**src/rtl/fetch_pkg.sv**
```systemverilog
// Fetch stage 2 shared definitions: bundle geometry,
// opcode classes and control-type encoding.
package fetch_pkg;

   localparam int SLOTS      = 4;
   localparam int INST_W     = 64;
   localparam int INST_BYTES = 8;
   localparam int IDX_W      = 2;

   localparam logic [7:0] OP_COND     = 8'h01;
   localparam logic [7:0] OP_JUMP_DIR = 8'h02;
   localparam logic [7:0] OP_CALL_DIR = 8'h03;
   localparam logic [7:0] OP_JUMP_IND = 8'h04;
   localparam logic [7:0] OP_CALL_IND = 8'h05;
   localparam logic [7:0] OP_RETURN   = 8'h06;

   typedef enum logic [2:0] {
      CLS_OTHER,
      CLS_COND,
      CLS_JUMP_DIR,
      CLS_CALL_DIR,
      CLS_JUMP_IND,
      CLS_CALL_IND,
      CLS_RETURN
   } opClass_e;

   typedef enum logic [1:0] {
      CT_RETURN = 2'b00,
      CT_CALL   = 2'b01,
      CT_JUMP   = 2'b10,
      CT_COND   = 2'b11
   } ctrlType_e;

   function automatic ctrlType_e ctrlTypeOf(opClass_e c);
      ctrlType_e t;
      case (c)
         CLS_RETURN:                 t = CT_RETURN;
         CLS_CALL_DIR, CLS_CALL_IND: t = CT_CALL;
         CLS_COND:                   t = CT_COND;
         default:                    t = CT_JUMP;
      endcase
      return t;
   endfunction

endpackage

```
**src/rtl/fetch_stage2_predecode_slot.sv**
```systemverilog
// Single-slot predecode: opcode class and the
// statically known target of direct branches.
module predecode_slot
   import fetch_pkg::*;
#(
   parameter int SIZE_PC = 32
) (
   input  logic [INST_W-1:0]  inst,
   input  logic [SIZE_PC-1:0] slotPc,
   output opClass_e           opClass,
   output logic               isCtrl,
   output logic [SIZE_PC-1:0] directTarget
);

   logic [7:0]         opcode;
   logic [SIZE_PC-1:0] condOffset;
   logic [SIZE_PC-1:0] jumpTarget;
   logic               unusedInst;

   assign opcode     = inst[INST_W-1 -: 8];
   assign unusedInst = ^inst[55:26];

   // Offsets count instructions, hence the 3-bit shift.
   assign condOffset = {{(SIZE_PC-19){inst[15]}},
                        inst[15:0], 3'b000};
   assign jumpTarget = {slotPc[SIZE_PC-1:29],
                        inst[25:0], 3'b000};

   always_comb begin
      opClass = CLS_OTHER;
      unique case (1'b1)
         opcode == OP_COND:     opClass = CLS_COND;
         opcode == OP_JUMP_DIR: opClass = CLS_JUMP_DIR;
         opcode == OP_CALL_DIR: opClass = CLS_CALL_DIR;
         opcode == OP_JUMP_IND: opClass = CLS_JUMP_IND;
         opcode == OP_CALL_IND: opClass = CLS_CALL_IND;
         opcode == OP_RETURN:   opClass = CLS_RETURN;
         default:               opClass = CLS_OTHER;
      endcase
   end

   assign isCtrl = opClass != CLS_OTHER;

   always_comb begin
      directTarget = '0;
      unique case (opClass)
         CLS_COND:
            directTarget = slotPc
                         + SIZE_PC'(INST_BYTES)
                         + condOffset;
         CLS_JUMP_DIR, CLS_CALL_DIR:
            directTarget = jumpTarget;
         default:
            directTarget = '0;
      endcase
   end

endmodule

```
**src/rtl/fetch_stage2_predecode.sv**
```systemverilog
// Fetch stage 2: registers the fetch-1 bundle, predecodes it
// and issues ID-level redirects and RAS fix-ups.
module fetch_stage2_predecode
   import fetch_pkg::*;
#(
   parameter int SIZE_PC = 32
) (
   input  logic                      clk,
   input  logic                      reset,
   input  logic                      stall_i,
   input  logic                      flush_i,
   input  logic                      fs1Ready_i,
   input  logic [SLOTS*INST_W-1:0]   instBundle_i,
   input  logic [SIZE_PC-1:0]        pc_i,
   input  logic [SIZE_PC-1:0]        addrRAS_CP_i,
   input  logic [SLOTS-1:0]          btbHit_i,
   input  logic [SLOTS*SIZE_PC-1:0]  btbTarget_i,
   input  logic [SLOTS-1:0]          prediction_i,
   output logic                      flagRecoverID_o,
   output logic [SIZE_PC-1:0]        targetAddrID_o,
   output logic                      flagCallID_o,
   output logic [SIZE_PC-1:0]        callPCID_o,
   output logic                      flagRtrID_o,
   output logic                      fs2Ready_o,
   output logic [SLOTS*INST_W-1:0]   instBundle_o,
   output logic [SIZE_PC-1:0]        pc_o,
   output logic [SLOTS-1:0]          validMask_o,
   output logic [SLOTS-1:0]          predTaken_o,
   output logic [31:0]               recoverCount_o
);

   logic                     validR;
   logic [SLOTS*INST_W-1:0]  instR;
   logic [SIZE_PC-1:0]       pcR;
   logic [SIZE_PC-1:0]       rasR;
   logic [SLOTS-1:0]         hitR;
   logic [SLOTS*SIZE_PC-1:0] tgtR;
   logic [SLOTS-1:0]         predR;
   logic [31:0]              recoverCnt;

   logic [SIZE_PC-1:0] slotPc [SLOTS];
   logic [SIZE_PC-1:0] btbTgt [SLOTS];
   logic [SIZE_PC-1:0] dirTgt [SLOTS];
   opClass_e           cls    [SLOTS];
   logic [SLOTS-1:0]   isCtrl;
   logic [SLOTS-1:0]   taken;

   logic               anyTaken;
   logic               anyHit;
   logic [IDX_W-1:0]   takenIdx;
   logic [IDX_W-1:0]   hitIdx;
   logic               isDirect;
   logic               reqDirect;
   logic               reqReturn;
   logic               reqFall;
   logic               required;
   logic               flagRecover;
   logic [SIZE_PC-1:0] redirectTarget;

   for (genvar g = 0; g < SLOTS; g++) begin : gSlot
      assign slotPc[g] = pcR + SIZE_PC'(g*INST_BYTES);
      assign btbTgt[g] = tgtR[g*SIZE_PC +: SIZE_PC];

      predecode_slot #(
         .SIZE_PC (SIZE_PC)
      ) uPredecode (
         .inst         (instR[g*INST_W +: INST_W]),
         .slotPc       (slotPc[g]),
         .opClass      (cls[g]),
         .isCtrl       (isCtrl[g]),
         .directTarget (dirTgt[g])
      );
   end

   always_comb begin
      taken = '0;
      for (int i = 0; i < SLOTS; i++) begin
         unique case (cls[i])
            CLS_COND:
               taken[i] = predR[i] & hitR[i];
            CLS_JUMP_DIR, CLS_CALL_DIR, CLS_RETURN:
               taken[i] = 1'b1;
            CLS_JUMP_IND, CLS_CALL_IND:
               taken[i] = hitR[i];
            default:
               taken[i] = 1'b0;
         endcase
      end
   end

   // Walk high to low so the lowest index wins.
   always_comb begin
      anyTaken = 1'b0;
      takenIdx = '0;
      anyHit   = 1'b0;
      hitIdx   = '0;
      for (int i = SLOTS-1; i >= 0; i--) begin
         if (taken[i]) begin
            anyTaken = 1'b1;
            takenIdx = IDX_W'(i);
         end
         if (hitR[i]) begin
            anyHit = 1'b1;
            hitIdx = IDX_W'(i);
         end
      end
   end

   assign isDirect  = cls[takenIdx] inside
                      {CLS_COND, CLS_JUMP_DIR, CLS_CALL_DIR};
   assign reqDirect = anyTaken & isDirect
                    & (~hitR[takenIdx]
                    | (btbTgt[takenIdx] != dirTgt[takenIdx]));
   assign reqReturn = anyTaken & ~hitR[takenIdx]
                    & (cls[takenIdx] == CLS_RETURN);
   // A BTB hit on a non-branch redirected fetch-1 wrongly.
   assign reqFall   = anyHit & ~isCtrl[hitIdx]
                    & ~(anyTaken & (takenIdx < hitIdx));
   assign required  = reqDirect | reqReturn | reqFall;

   always_comb begin
      redirectTarget = dirTgt[takenIdx];
      if (reqFall)
         redirectTarget = slotPc[hitIdx]
                        + SIZE_PC'(INST_BYTES);
      else if (reqReturn)
         redirectTarget = rasR;
   end

   assign flagRecover = validR & ~stall_i
                      & ~flush_i & required;

   assign flagRecoverID_o = flagRecover;
   assign targetAddrID_o  = required ? redirectTarget : '0;
   assign flagRtrID_o     = flagRecover & ~reqFall & reqReturn;
   assign flagCallID_o    = flagRecover & ~reqFall
                          & ~hitR[takenIdx]
                          & (cls[takenIdx] == CLS_CALL_DIR);
   assign callPCID_o      = flagCallID_o
                          ? slotPc[takenIdx] + SIZE_PC'(INST_BYTES)
                          : '0;

   always_comb begin
      validMask_o = {SLOTS{validR}};
      predTaken_o = '0;
      for (int i = 0; i < SLOTS; i++) begin
         if (anyTaken && IDX_W'(i) > takenIdx)
            validMask_o[i] = 1'b0;
         predTaken_o[i] = validR & anyTaken
                        & (takenIdx == IDX_W'(i));
      end
   end

   assign fs2Ready_o     = validR;
   assign instBundle_o   = instR;
   assign pc_o           = pcR;
   assign recoverCount_o = recoverCnt;

   always_ff @(posedge clk or posedge reset) begin
      if (reset) begin
         validR     <= 1'b0;
         instR      <= '0;
         pcR        <= '0;
         rasR       <= '0;
         hitR       <= '0;
         tgtR       <= '0;
         predR      <= '0;
         recoverCnt <= '0;
      end else begin
         if (flush_i) begin
            validR <= 1'b0;
         end else if (~stall_i) begin
            validR <= fs1Ready_i & ~flagRecover;
            instR  <= instBundle_i;
            pcR    <= pc_i;
            rasR   <= addrRAS_CP_i;
            hitR   <= btbHit_i;
            tgtR   <= btbTarget_i;
            predR  <= prediction_i;
         end
         if (flagRecover && recoverCnt != 32'hFFFF_FFFF)
            recoverCnt <= recoverCnt + 32'd1;
      end
   end

endmodule

```
**config.mk**
```make
export PLATFORM = asap7
export DESIGN_NAME = fetch_stage2_predecode
export DESIGN_NICKNAME = d
export VERILOG_FILES = /design/src/rtl/fetch_pkg.sv /design/src/rtl/fetch_stage2_predecode_slot.sv /design/src/rtl/fetch_stage2_predecode.sv
export SDC_FILE = /design/constraint.sdc
export NUM_CORES = 2
export LEC_CHECK = 0
export ABC_AREA = 1
export BUFFER_PORTS_ARGS = -buffer_cell BUFx4_ASAP7_75t_R
export CORE_UTILIZATION = 50
export CORNER = BC
export DETAILED_ROUTE_END_ITERATION = 7
export PLACE_DENSITY = 0.73
export SYNTH_ARGS = -nofsm -noshare
export SYNTH_HDL_FRONTEND = slang
export SYNTH_SLANG_ARGS = --single-unit
```
**constraint.sdc**
```tcl
# times in ps, capacitances in fF
create_clock -name clk -period 1390 [get_ports clk]
set_input_delay 278 -clock clk [delete_from_list [all_inputs] [get_ports clk]]
set_output_delay 278 -clock clk [all_outputs]
set_load 5 [all_outputs]
```
==> impl_results.md <==
* Clk_skew at 17.01 ps
* Syn Area/Cell at 0.1162 um2
* Asr flop ratio synth at 100.0%
* Post-DP HPWL at 17.89 mm
* Skew-Pair Late Insertion Delay at 92 ps
* Slew margin rel. at -11.68%
* Critical Path AT at 974 ps
* Wire length per cell at 2.972 um
* CP Max Fanout at 56
* Gr usage total at 16.67%
* Top_reg_cell synth: DFFASRHQNx1
* Core area at 1356 um2
* Drt initial violations at 1228
* Detailed Routing Iterations Pass 1 at 4
* Post-CTS Setup Bufs at 0
* Remaining DRCs at 0
* M4 Use GR at 8.584%
* Vias in the first global route at 49.81k
* I/O pins at 857
* GRT Residual Overflow at 0
* Row count at 136
* Die Wd at 38.97 um
* Critical path type: flop to primary output
* Number of diodes at 0
* Worst-path clk slew at 18 ps
* Area growth from synthesis to layout at 16.67%
* Pwr Total at 2493 uW
* Sw Ratio at 47.90%
* Starting density of the core at 50.38%
* Synth Register Bits at 489
* Clock power frac at 17.1%
* Area leader, netlist: DFFASRHQNx1
* Synth cell types at 45
* Critical Path Slowest Stage Cell: NAND2x2
* Final period utilization at 90.10%
* Pleak at 0.4355 uW
* Most instantiated cells after synthesis: NOR2x1 (1000), INVx1 (823), AO21x1 (797)
* Die Y at 38.97 um
* Achievable Freq at 798.5 MHz
* Hold WC Path Type: flop to flop
* Post-DRT Antenna Nets at 0
* Mapped Area at 683.3 um2
* Max-slew violations at 48
* M3 Resource Use GR at 32.34%
* H-tree levels at 1
* Vias at 56.71k
* IO buf count at 856
* Fin nets at 7474
* Clock root cell: BUFx8
* Share of cells above drive strength 1 at 21.79%
* Cts repair resizes at 0
* Final setup viols at 0
* First-pass GRT wire length at 30.93 mm
* Top-area cell type share of the netlist area at 27.13%
* Post-Syn Instances at 5880
* Tmin final at 1252 ps
* Clock sink total at 489
* Cell Int Power at 1299 uW
* Combinational share of power at 59.5%
* Critical path required time at 1112 ps
* Synth area leaders: DFFASRHQNx1 (27%), NOR2x1 (13%), AO21x1 (10%), NAND2x1 (8.3%), AOI21x1 (7.6%)
* RD Place Congestion at 0.6398
* Most frequent cell after synthesis: NOR2x1
* Die Area at 1519 um2
* Post-Route WL at 21.89 mm
* Most used cell, CP: NAND2x1
* Critical path endpoint category: primary output
* Register area share after synthesis at 27.13%
* CP Launch Type: flop
* Hold_buf cts at 0
* Setup TNS at 0 ps
* Slew @ Worst Pin at 357.4 ps
* Sequential Power Share at 23.5%
* Clock buffer depth at 3
* P_sw at 1194 uW
* Final Hold Fails at 0
* CP peak stage delay at 107 ps
* Synth warnings at 1
* CTS tree: done
* Outcome: complete, but fails checks
* Violated checks: max-slew violations
* Pin count of the biggest net entering global routing at 131
* Max IR drop VDD at 0.001747 V
* RSZ-0062 raised after global routing: false
* Pwr Density at 3128 nW/um2
* Max cap viols at 0
* Most Crowded Layer GR: M2
* CTS Buf Count at 28
* M2 Usage GRT at 35.05%
* Via density per instance at 7.698
-- per-stage QoR --
stage / cells / setup slack (ps) / hold slack [ps] / instance area, um2 / utilization (%)
2_1_floorplan: 6368 / 171.0 / 50.24 / 704.7 / -
3_3_place_gp: 7314 / 284.5 / 48.21 / 783.4 / 57.76
3_5_place_dp: 7314 / 277.8 / 48.79 / 783.4 / 57.76
4_1_cts: 7366 / 163.5 / 49.01 / 796.9 / 58.76
5_1_grt: 7367 / 112.8 / 51.05 / 797.2 / 58.78
6_report: 7367 / 137.6 / 48.80 / 797.2 / 58.78
-- critical path: cells and delay by family, from the launching register on --
family,cells,cell delay (ps)
AO/OA/AOI/OAI,1,18
AND/OR/NAND/NOR,24,563
buffers and inverters,3,121
XOR/XNOR,1,31
flip-flops,1,51
-- flip-flops by register name, indices dropped and copies added, names as in the netlist --
register / count
rasR: 32
pc_o: 32
hitR: 4
fs2Ready_o: 1
tgtR: 128
predR: 4
recoverCount_o: 32
instBundle_o: 256
-- power by group through the flow --
stage                     registers, uW  clock network [uW]  logic, uW
after floorplan                     573                   0       1190
after global placement              593                   0       1450
after CTS                           585                 431       1470
final                               585                 425       1480
after detailed placement            594                   0       1460
after global routing                589                 445       1530
-- final timing paths --
kind	startpoint	end	slack [ps]	cells past startpoint
max	instBundle_o[61]	callPCID_o[23]	138	29
min	recoverCount_o[21]	recoverCount_o[21]	49	3
max reg2reg	instBundle_o[61]	recoverCount_o[18]	517	27
min reg2reg	recoverCount_o[21]	recoverCount_o[21]	49	3
max in group asynchronous	reset	instBundle_o[211]	904	5
min in group asynchronous	reset	instBundle_o[176]	199	2
-- per-layer routing --
| metal | wire length [um] | vias up |
|---|---|---|
| M1 | - | 20620 |
| M7 | 26 | - |
| M6 | 44 | 8 |
| M3 | 10070 | 4421 |
| M4 | 3488 | 766 |
| M5 | 1386 | 26 |
| M2 | 6875 | 30870 |
-- placed cells by master, fill, tap and decap left out, types with 4 or more instances in the layout --
cell type     count
NOR3x1           52
NOR2x1          999
OR4x1            11
BUFx6f           10
AND2x2          162
INVx2            15
OA21x2          103
NAND3x1         123
AND4x1            7
BUFx4           856
AO221x1          19
TIEHIx1         489
AOI21x1         446
XOR2x2          142
BUFx3            27
NAND2x1         644
AO21x1          797
MAJx2             5
FAx1              9
DFFASRHQNx1     489
INVx3            12
AOI211x1         15
BUFx16f          26
OR2x2            19
OAI21x1         443
NOR2x2           42
OAI22x1           6
AO32x1           36
CKINVDCx5p33      4
NAND2x2          32
INVx1           821
AND3x1           78
OA211x2          13
XNOR2x2          39
-- cell type report --
type                       count  area, um2
tap                          341      9.944
multi-input combinational   4262      438.5
tie                          489      21.39
clock buffer                  31      9.244
inverter                     840      37.08
clock inverter                21      4.228
fill                        7591      559.1
timing repair buffer         894      91.50
sequential                   489      185.4
-- kinds of logic after synthesis --
logic type,share of synthesized area (%)
and+or+nand+nor,30.60
xor gates and xnor gates,4.299
buffers and inverters,8.725
DFF,27.13
AOI/OAI and AO/OA,28.88
adders and majority gates,0.3649
other,0.006401
No activity file was read; power rests on OpenSTA's default activity.
